`src/rtl/run_ctrl_pkg.sv`:
```
// run_ctrl_pkg: shared state encoding and default timing constants for run_ctrl.
package run_ctrl_pkg;
  typedef enum logic [1:0] {
    PAUSE = 2'b00,
    RUN   = 2'b01,
    STEP  = 2'b10
  } run_state_t;
  localparam int unsigned RC_DEBOUNCE_DEFAULT = 1_000_000;
  localparam int unsigned RC_STEP_DEFAULT     = 2_500_000;
endpackage

```
`src/rtl/btn_debounce.sv`:
```
// btn_debounce: 2-flop synchroniser, stability-count debouncer and rising-edge pulse.
module btn_debounce import run_ctrl_pkg::*; #(
  parameter int unsigned DEBOUNCE_CYCLES = RC_DEBOUNCE_DEFAULT
) (
  input  logic CLK,
  input  logic RST_N,
  input  logic din,
  output logic dout,
  output logic rise
);
  logic s1, s2, db_q;
  logic [31:0] cnt;
  // a change is taken only once the counter has already reached DEBOUNCE_CYCLES
  always_ff @(posedge CLK or negedge RST_N) begin
    if (!RST_N) begin
      s1   <= 1'b0;
      s2   <= 1'b0;
      db_q <= 1'b0;
      dout <= 1'b0;
      cnt  <= '0;
    end else begin
      s1   <= din;
      s2   <= s1;
      db_q <= dout;
      if (s2 == dout) cnt <= '0;
      else if (cnt == DEBOUNCE_CYCLES) begin
        dout <= s2;
        cnt  <= '0;
      end else cnt <= cnt + 32'd1;
    end
  end
  assign rise = dout & ~db_q;
endmodule

```
`src/rtl/run_ctrl.sv`:
```
// run_ctrl: debounced PAUSE/RUN/STEP control producing the CPU clock enable and speed select.
module run_ctrl import run_ctrl_pkg::*; #(
  parameter int unsigned DEBOUNCE_CYCLES = RC_DEBOUNCE_DEFAULT,
  parameter int unsigned STEP_CYCLES     = RC_STEP_DEFAULT
) (
  input  logic       CLK,
  input  logic       RST_N,
  input  logic       sw_speed,
  input  logic       btn_run,
  input  logic       btn_step,
  output logic       adjust,
  output logic       run_en,
  output logic [1:0] state_led
);
  logic speed_db, run_rise, step_rise;
  run_state_t state, nxt;
  logic [31:0] cnt, cnt_nxt;
  btn_debounce #(.DEBOUNCE_CYCLES(DEBOUNCE_CYCLES)) u_speed (
    .CLK(CLK), .RST_N(RST_N), .din(sw_speed), .dout(speed_db), .rise()
  );
  btn_debounce #(.DEBOUNCE_CYCLES(DEBOUNCE_CYCLES)) u_run (
    .CLK(CLK), .RST_N(RST_N), .din(btn_run), .dout(), .rise(run_rise)
  );
  btn_debounce #(.DEBOUNCE_CYCLES(DEBOUNCE_CYCLES)) u_step (
    .CLK(CLK), .RST_N(RST_N), .din(btn_step), .dout(), .rise(step_rise)
  );
  // outside an active step the counter sits at the reload value, ready for entry
  always_comb begin
    nxt = state == PAUSE ? (run_rise ? RUN : step_rise ? STEP : PAUSE) :
          state == RUN   ? (run_rise ? PAUSE : RUN) :
          (state == STEP && cnt != '0) ? STEP : PAUSE;
    cnt_nxt = (state == STEP && cnt != '0) ? cnt - 32'd1 : STEP_CYCLES - 32'd1;
  end
  always_ff @(posedge CLK or negedge RST_N) begin
    if (!RST_N) begin
      state  <= PAUSE;
      cnt    <= '0;
      run_en <= 1'b0;
      adjust <= 1'b0;
    end else begin
      state  <= nxt;
      cnt    <= cnt_nxt;
      run_en <= nxt == RUN || nxt == STEP;
      adjust <= speed_db;
    end
  end
  assign state_led = state;
endmodule

```
`config.mk`:
```
export PLATFORM = ihp-sg13g2
export DESIGN_NAME = run_ctrl
export DESIGN_NICKNAME = d
export VERILOG_FILES = /design/src/rtl/run_ctrl_pkg.sv /design/src/rtl/btn_debounce.sv /design/src/rtl/run_ctrl.sv
export SDC_FILE = /design/constraint.sdc
export NUM_CORES = 1
export LEC_CHECK = 0
export BUFFER_PORTS_ARGS = -buffer_cell sg13g2_buf_2
export CAP_MARGIN = 20
export CORE_MARGIN = 17
export CORE_UTILIZATION = 40
export DETAILED_ROUTE_END_ITERATION = 16
export SYNTH_ARGS = -nofsm -noshare
export SYNTH_HDL_FRONTEND = slang
export SYNTH_SLANG_ARGS = --single-unit
```
`constraint.sdc`:
```
create_clock -name CLK -period 2.3 [get_ports CLK]
set_clock_uncertainty 0.15 [all_clocks]
set_input_delay 0.575 -clock CLK [delete_from_list [all_inputs] [get_ports CLK]]
set_output_delay 0.575 -clock CLK [all_outputs]
set_load 0.03 [all_outputs]
```
==> impl_metrics.toml, run 1 <==
[status]
outcome = "finished with violations"
violations = "fanout limit"

[setup_path]
startpoint_type = "register"
cp_top_family = "simple AND/OR/NAND/NOR gates"
startpoint = "u_run.cnt[0]$_DFF_PN0_"
worst-path-stages = 5
endpoint = "u_run.cnt[28]$_DFF_PN0_"
worstPathCellList = "and4_1 > nand4_1 > nor4_2 > nand4_1 > mux2_1"
r2r-end = "u_run.cnt[28]$_DFF_PN0_"
criticalPathCategory = "reg -> reg"
endpoint_kind = "register"
r2r_slack_ns = 0.45
reg2reg_depth = 5
worstPathRequired_ns = 2.40
crit_fanout = 8
crit_slowest_cell = "nor4_2"
slowest_delay_ns = 0.40
path_buf_inv = 0
crit_path_frequent_cell = "nand4_1"
reg2reg_from = "u_run.cnt[0]$_DFF_PN0_"
crit_arrival_ns = 1.95

[clocking]
cts_tree = "built"
clkLatencyLatePin_ns = 0.37
clk_pin_slew_ns = 0.02
cts_sinks = 143
cts_resized = 0
cts_buffers = 49
htree_num_levels = 5
postCtsSetupRepairBufs = 0
holdBufCountCts = 0
clk_path_buf_depth = 3
cts-root-buf = "buf_8"

[detailed_routing]
route.metal3.wl_um = 7662
ant_nets = 0
drt_pass1_iterations = 4
drt-total-wl_um = 17360
drt_iter0_drc = 236
wl_metal4_um = 119
wl_metal2_um = 9560
routedWlPerCell_um = 21.84
via_per_inst = 6.219
vias = 4944
post-route-drc-count = 0

[yosys]
synth-seq-cells = 143
synthFlopType = "dfrbpq_1"
avgSynthCellArea_sq_um = 17.89
synth_cell_types = 31
synth-seq-area-share_pct = 54.02
synth_area_sq_mm = 0.01297
yosys_warnings = 1
synthesis.nets = 730
synthCells = 725

[min_path]
min_path_type = "reg -> reg"

[timing]
slew_headroom_pct = 84.24
finalMaxSlewViolations = 0
hold-worst-slack_ns = 0.04204
finalHoldViolCount = 0
rsz0062_at_grt = "no"
worst_slew_pin_slew_ns = 0.3951
setup_ws_ns = 0.4522
period_needed_ns = 1.848
setup_tns_ns = 0
drv_fanout = 1
setup_violations = 0
final.period_utilization_pct = 80.34
max_freq_mhz = 541.2

[grt]
grtUsageTotal_pct = 5.306
overflow = 0
grt_max_degree = 17
grt_antenna_before_repair = 0
use_metal4_pct = 0.02892
globalRoute.busiestLayer = "Metal2"
grtUsagemetal2_pct = 13.06
metal3_usage_pct = 8.587
grt_pass1_wl_um = 29300
first_global_vias = 5105

[pwr]
p_sw_uw = 949.2
p_seq_share_pct = 52.5
clkPwrFrac_pct = 46.2
p_leak_nw = 1165
vdd_drop_max_mv = 6.975
power.density_mw_per_mm2 = 441.7
switching_share_pct = 14.82
power_frac_comb_pct = 1.3
total_power_mw = 6.405
intPower_mw = 5.455

[die]
core_region_area_sq_mm = 0.03189
tapCellCount = 0
chipWidth_um = 214.1
dieArea_sq_mm = 0.04582
start_util_pct = 40.66
chipHeight_um = 214.1
core.rowCount = 47
io_pins = 9

[finish]
nNetsFinal = 787
drive_gt1_share_pct = 8.428
regArea_sq_mm = 0.007005
multi_input_area_sq_mm = 0.005420
syn2layout_area_growth_pct = 11.82
fillerInstances = 1858
n_antenna_cell = 0

[placed_design]
preCtsSetupSlack_ns = 0.4506
port_buffers = 8
gp_congestion = 0.4443
dp_hpwl_um = 12160

[flow_run]
cap_violations = 0
==> synthesized netlist by cell type (all sizes together) (3+ instances only) <==
cell	instances	area share, %
a21o	3	0.29
a21oi	15	1.0
and2	9	0.63
and3	7	0.69
and4	10	1.1
buf	50	3.7
dfrbpq	143	54
inv	12	0.50
mux2	13	1.8
nand2	44	2.5
nand2b	6	0.42
nand3	38	2.7
nand3b	4	0.39
nand4	38	3.2
nor2	122	6.8
nor2b	19	1.3
nor3	20	1.5
nor4	37	3.5
o21ai	14	0.98
or2	12	0.84
or3	6	0.59
or4	7	0.78
xnor2	48	5.4
xor2	47	5.3
==> layer usage <==
| layer | up-vias | part of all wire [%] |
|---|---|---|
| Metal1 | 2711 | - |
| Metal2 | 2188 | 55 |
| Metal3 | 41 | 44 |
| Metal4 | 4 | 0.69 |
| Metal5 | - | 0.098 |
==> kinds of logic after synthesis <==
kind of cell | share of synthesized area [%]
xor+xnor | 10.63
buf+inv | 4.184
simple gates | 26.91
flops | 54.02
mux | 1.819
compound gates | 2.435
==> flip-flops by register name, indices dropped and copies added, names as in the netlist <==
register      flops
cnt              32
u_run.cnt        32
u_speed.cnt      32
u_step.cnt       32
state_led         2
adjust            1
run_en            1
u_run.db_q        1
u_run.dout        1
u_run.s1          1
u_run.s2          1
u_speed.dout      1
u_speed.s1        1
u_speed.s2        1
u_step.db_q       1
u_step.dout       1
u_step.s1         1
u_step.s2         1
==> power groups by stage <==
stage / clock (mW) / combinational (mW) / sequential (mW)
global route: 3.12 / 0.0932 / 3.37
finish: 2.96 / 0.0814 / 3.37
floorplan: 0 / 0.0357 / 3.39
CTS: 3.00 / 0.0843 / 3.37
global placement: 0 / 0.0835 / 3.39
detailed placement: 0 / 0.0837 / 3.39
==> layout by cell type (no fill, tap or decap) <==
cell type and instances:
and2_1 9, nor3_1 19, a21oi_1 15, or2_1 12
buf_16 16, xnor2_1 48, nand3b_1 4, xor2_1 47
buf_2 10, nor4_1 32, buf_1 46, o21ai_1 14
nand2b_1 6, nand4_1 38, inv_1 27, and3_1 5
or3_1 6, mux2_1 13, or4_1 7, nand2_1 44
a221oi_1 1, nand3_1 38, dfrbpq_1 143, nor4_2 5
a21o_1 3, and4_1 10, nor2_1 122, buf_8 33
and3_2 2, nor2b_1 19, nor3_2 1
==> worst min path at each step <==
stage	startpoint	endpoint	slack (ns)	cells after the start
floorplan	u_run.s1$_DFF_PN0_	u_run.s2$_DFF_PN0_	0.03	0
global placement	u_run.s1$_DFF_PN0_	u_run.s2$_DFF_PN0_	0.03	0
detailed placement	u_run.s1$_DFF_PN0_	u_run.s2$_DFF_PN0_	0.04	0
CTS	u_run.s1$_DFF_PN0_	u_run.s2$_DFF_PN0_	0.04	0
global route	u_run.s1$_DFF_PN0_	u_run.s2$_DFF_PN0_	0.05	0
finish	u_run.s1$_DFF_PN0_	u_run.s2$_DFF_PN0_	0.04	0
==> final cells by class <==
class | count | area share, %
clock buffer | 49 | 10.37
clock inverter | 15 | 0.5631
inverter | 12 | 0.4504
multi-input combinational | 520 | 37.37
sequential | 143 | 48.31
timing repair buffer | 56 | 2.928
==> through the flow <==
step                      utilization (%)  cell area, sq um  cells
after floorplan                         -             12970    725
after global placement              40.49             12910    731
after detailed placement            40.49             12910    731
after CTS                           45.47             14500    795
after global routing                45.47             14500    795
final                               45.47             14500    795
No activity file was read; power rests on OpenSTA's default activity.
==> run 2: changes to the inputs <==
==> constraint.sdc (replaced) <==
create_clock -name CLK -period 1.8 [get_ports CLK]
set_clock_uncertainty 0.15 [all_clocks]
set_input_delay 0.45 -clock CLK [delete_from_list [all_inputs] [get_ports CLK]]
set_output_delay 0.45 -clock CLK [all_outputs]
set_load 0.03 [all_outputs]
==> run 2 against run 1 <==
Against the previous run: the run still ends with fanout limit unresolved; cell area up 1.3%; register-to-register slack got worse by 0.26 ns; worst hold slack got worse by 0.017 ns; maximum frequency up 15%; die area stayed put; sequential share of layout area shrank 0.64 points; clock power increased by 28%; largest power group unchanged; first-iteration DRC count rose by 6.8%; total power increased by 28%.
==> impl_metrics.toml, run 2 (synthesis gave the netlist of run 1 again) <==
[pwr]
vdd_drop_max_mv = 14.13
power.density_mw_per_mm2 = 557.5
p_leak_nw = 1157

[detailed_routing]
routedWlPerCell_um = 22.01
drt_pass1_iterations = 4
vias = 5049
drt-total-wl_um = 17920
drt_iter0_drc = 252
ant_nets = 0
post-route-drc-count = 0
via_per_inst = 6.203

[die]
tapCellCount = 0
core.rowCount = 47
chipHeight_um = 214.1
dieArea_sq_mm = 0.04582
io_pins = 9
chipWidth_um = 214.1
core_region_area_sq_mm = 0.03189
start_util_pct = 40.66

[setup_path]
reg2reg_depth = 8
worst-path-stages = 8
startpoint_type = "register"
crit_path_frequent_cell = "buf_1"
worstPathCellList = "nor4_2 > nand4_1 > buf_1 > buf_1 > buf_1 > nor3_1 > xnor2_1 > nor2_1"
worstPathRequired_ns = 1.91
crit_fanout = 7
cp_top_family = "simple AND/OR/NAND/NOR gates"
crit_arrival_ns = 1.71
slowest_delay_ns = 0.22
criticalPathCategory = "reg -> reg"
path_buf_inv = 3
crit_slowest_cell = "dfrbpq_1"
endpoint_kind = "register"

[status]
violations = "fanout limit"
outcome = "finished with violations"

[grt]
overflow = 0
grt_pass1_wl_um = 30430
grt_antenna_before_repair = 0
grt_max_degree = 17
grtUsageTotal_pct = 5.489
first_global_vias = 5204

[finish]
syn2layout_area_growth_pct = 13.32
multi_input_area_sq_mm = 0.005420
nNetsFinal = 806
n_antenna_cell = 0
layout_commonest_cell = "dfrbpq_1"
drive_gt1_share_pct = 8.845
regArea_sq_mm = 0.007005
fillerInstances = 1846
final_cell_mix = "dfrbpq_1, nor2_1, buf_1"

[timing]
setup_tns_ns = 0
final.period_utilization_pct = 89.12
period_needed_ns = 1.604
drv_fanout = 1
slew_headroom_pct = 86.72
setup_violations = 0
finalHoldViolCount = 0
worst_slew_pin_slew_ns = 0.3329
hold-worst-slack_ns = 0.02475
max_freq_mhz = 623.4
finalMaxSlewViolations = 0
rsz0062_at_grt = "no"

[clocking]
clk_pin_slew_ns = 0.03
clkLatencyLatePin_ns = 0.38
holdBufCountCts = 1
clk_path_buf_depth = 3
cts_buffers = 49
cts_sinks = 143
htree_num_levels = 5
cts-root-buf = "buf_8"
postCtsSetupRepairBufs = 0
cts_tree = "built"
cts_resized = 0

[flow_run]
cap_violations = 0

[placed_design]
gp_congestion = 0.4455
port_buffers = 8
dp_hpwl_um = 12680

[min_path]
min_path_type = "in -> reg"
hold_depth = 1
==> run 2: cell count changes in the layout (fill, tap and decap cells not counted), sizes merged <==
cell | previous run | this run
buf | 105 | 122
dlygate4sd3 | 0 | 2
==> run 2: final timing paths <==
check                      slack [ns]                   endpoint                start
max                              0.20          cnt[23]$_DFF_PN0_     cnt[0]$_DFF_PN0_
min                              0.02         u_run.s1$_DFF_PN0_              btn_run
max reg2reg                      0.20          cnt[23]$_DFF_PN0_     cnt[0]$_DFF_PN0_
min reg2reg                      0.04        u_step.s2$_DFF_PN0_  u_step.s1$_DFF_PN0_
max in group asynchronous        0.79         u_run.s2$_DFF_PN0_                RST_N
min in group asynchronous        0.29  u_speed.cnt[28]$_DFF_PN0_                RST_N
==> run 2: layer usage <==
metal   track usage, %  routed length (um)  vias up
Metal5               0                   0        -
Metal4               0                 199        0
Metal3           8.898                7885       46
Metal2           13.53                9833     2244
Metal1               -                   -     2759
==> run 2: stage by stage <==
step                utilization [%]  instances  power, mW  worst slack (ns)  area (sq um)
finish                        46.07        814      8.192            0.1958         14690
global route                  46.07        814      8.411           0.03232         14690
CTS                           46.02        813      8.244            0.1996         14680
detailed placement            41.00        748      4.444            0.1973         13080
global placement              41.00        748      4.444            0.2153         13080
floorplan                         -        725      4.375            0.2623         12970
==> run 2: worst reg2reg max path: cells and delay by family (launching register included) <==
family	cells	stage delay (ns)
AND/OR/NAND/NOR	4	0.57
buffers and inverters	3	0.43
XOR/XNOR	1	0.13
flip-flops	1	0.22
==> run 2: layout make-up <==
class | instances | share of cell area, %
timing repair buffer | 75 | 4.210
clock inverter | 15 | 0.5556
sequential | 143 | 47.67
multi-input combinational | 520 | 36.88
clock buffer | 49 | 10.24
inverter | 12 | 0.4445
==> run 2: power by group <==
part,internal [mW],switching [mW],total (mW)
sequential,4.29,0.0149,4.30
clock,2.66,1.12,3.78
combinational,0.0346,0.0763,0.111
==> run 3: changes to the inputs <==
--- a/config.mk
+++ b/config.mk
@@ -10,6 +10,7 @@
 export CORE_MARGIN = 17
 export CORE_UTILIZATION = 40
 export DETAILED_ROUTE_END_ITERATION = 16
+export REMOVE_ABC_BUFFERS = 1
 export SYNTH_ARGS = -nofsm -noshare
 export SYNTH_HDL_FRONTEND = slang
 export SYNTH_SLANG_ARGS = --single-unit
==> run 3 against run 2 <==
Against the previous run: worst hold slack improved by 0.021 ns; critical endpoint is now cnt[26]$_DFF_PN0_; final cell count decreased by 0.49%; sequential power about the same; die area unchanged; maximum frequency decreased by 2.3%; via count decreased by 0.34%; critical path type unchanged; total power increased by 0.27%; the flow still finishes with violations (fanout limit); sequential share of layout area increased by 0.083 points; first-iteration DRC count increased by 25%; largest cell class unchanged; highest routed layer unchanged.
==> impl_metrics.toml, run 3 (synthesis gave the netlist of run 1 again) <==
[setup_path]
startpoint = "cnt[0]$_DFF_PN0_"
cp_top_family = "simple AND/OR/NAND/NOR gates"
worstPathRequired_ns = 1.89
crit_arrival_ns = 1.73
worstPathCellList = "nor4_2 > nand4_1 > buf_1 > buf_1 > or2_1 > or4_1 > a21oi_1"
crit_slowest_cell = "dfrbpq_1"
reg2reg_from = "cnt[0]$_DFF_PN0_"
crit_fanout = 7
crit_path_frequent_cell = "buf_1"
criticalPathCategory = "reg -> reg"
endpoint_kind = "register"
startpoint_type = "register"
slowest_delay_ns = 0.22
path_buf_inv = 2

[finish]
drive_gt1_share_pct = 9.506
n_antenna_cell = 0
syn2layout_area_growth_pct = 13.12
nNetsFinal = 802
final_area_sq_mm = 0.01467
layout_commonest_cell = "dfrbpq_1"
final_cell_mix = "dfrbpq_1, nor2_1, xnor2_1, buf_1, xor2_1"
fin_util_pct = 46.00

[clocking]
cts-root-buf = "buf_8"
cts_sinks = 143
holdBufCountCts = 2
htree_num_levels = 5
clk_path_buf_depth = 3
cts_resized = 0
cts_tree = "built"
postCtsSetupRepairBufs = 0
cts_buffers = 49
clkLatencyLatePin_ns = 0.37
clk_pin_slew_ns = 0.03

[timing]
drv_fanout = 1
period_needed_ns = 1.641
slew_headroom_pct = 86.89
hold-worst-slack_ns = 0.04563
setup_tns_ns = 0
final.period_utilization_pct = 91.19
rsz0062_at_grt = "no"
setup_violations = 0
worst_slew_pin_slew_ns = 0.3287
finalHoldViolCount = 0
max_freq_mhz = 609.2
finalMaxSlewViolations = 0

[detailed_routing]
wl_metal4_um = 191
routedWlPerCell_um = 22.71
vias = 5032
ant_nets = 0
post-route-drc-count = 0
wl_metal2_um = 9971
drt-total-wl_um = 18390
via_per_inst = 6.212
route.metal3.wl_um = 8231
drt_iter0_drc = 314
drt_pass1_iterations = 4

[grt]
overflow = 0
grt_pass1_wl_um = 31020
grtUsageTotal_pct = 5.676
first_global_vias = 5223
grt_max_degree = 17
grt_antenna_before_repair = 0

[placed_design]
dp_hpwl_um = 12730
placed_cell_area_sq_mm = 0.01303
gp_congestion = 0.4403
port_buffers = 8

[die]
chipHeight_um = 214.1
tapCellCount = 0
io_pins = 9
start_util_pct = 40.66
core_region_area_sq_mm = 0.03189
core.rowCount = 47
chipWidth_um = 214.1
dieArea_sq_mm = 0.04582

[pwr]
p_leak_nw = 1158
vdd_drop_max_mv = 8.007
total_power_mw = 8.214
power.density_mw_per_mm2 = 559.9

[status]
outcome = "finished with violations"
violations = "fanout limit"

[flow_run]
cap_violations = 0

[min_path]
hp-start = "u_run.s1$_DFF_PN0_"
min_path_type = "reg -> reg"
run 3: cell types whose count changed in the layout (fill, tap and decap cells not counted), sizes merged:
cell	previous run	this run
dlygate4sd3	2	3
buf	122	117
run 3: layout make-up:
class | count | area (sq um)
clock buffer | 49 | 1504
clock inverter | 15 | 81.65
fill | 1842 | 17220
inverter | 12 | 65.32
multi-input combinational | 520 | 5420
sequential | 143 | 7005
timing repair buffer | 71 | 593.3
run 3: per-stage QoR:
stage | instances | worst slack (ns)
2_1_floorplan | 675 | -0.1505
3_3_place_gp | 743 | 0.2212
3_5_place_dp | 743 | 0.1704
4_1_cts | 809 | 0.1437
5_1_grt | 810 | 0.02554
6_report | 810 | 0.1585
run 3: worst paths after layout:
kind	slack (ns)	cells after the start	to
max in group asynchronous	0.84	3	u_speed.cnt[10]$_DFF_PN0_
min reg2reg	0.05	0	u_run.s2$_DFF_PN0_
max	0.16	7	cnt[26]$_DFF_PN0_
max reg2reg	0.16	7	cnt[26]$_DFF_PN0_
min	0.05	0	u_run.s2$_DFF_PN0_
min in group asynchronous	0.20	1	u_run.cnt[2]$_DFF_PN0_
run 3: where the power goes:
group	total, mW	internal, mW	switching, mW
Combinational	0.113	0.0341	0.0787
Sequential	4.30	4.28	0.0139
Clock	3.80	2.66	1.14
Total	8.21	6.98	1.24
run 3: per-layer routing:
metal   share of wire (%)  track usage (%)  vias up
Metal1                  -                -     2746
Metal2                 54            14.02     2237
Metal3                 45            9.178       49
Metal4                1.0                0        0
Metal5                  0                0        -
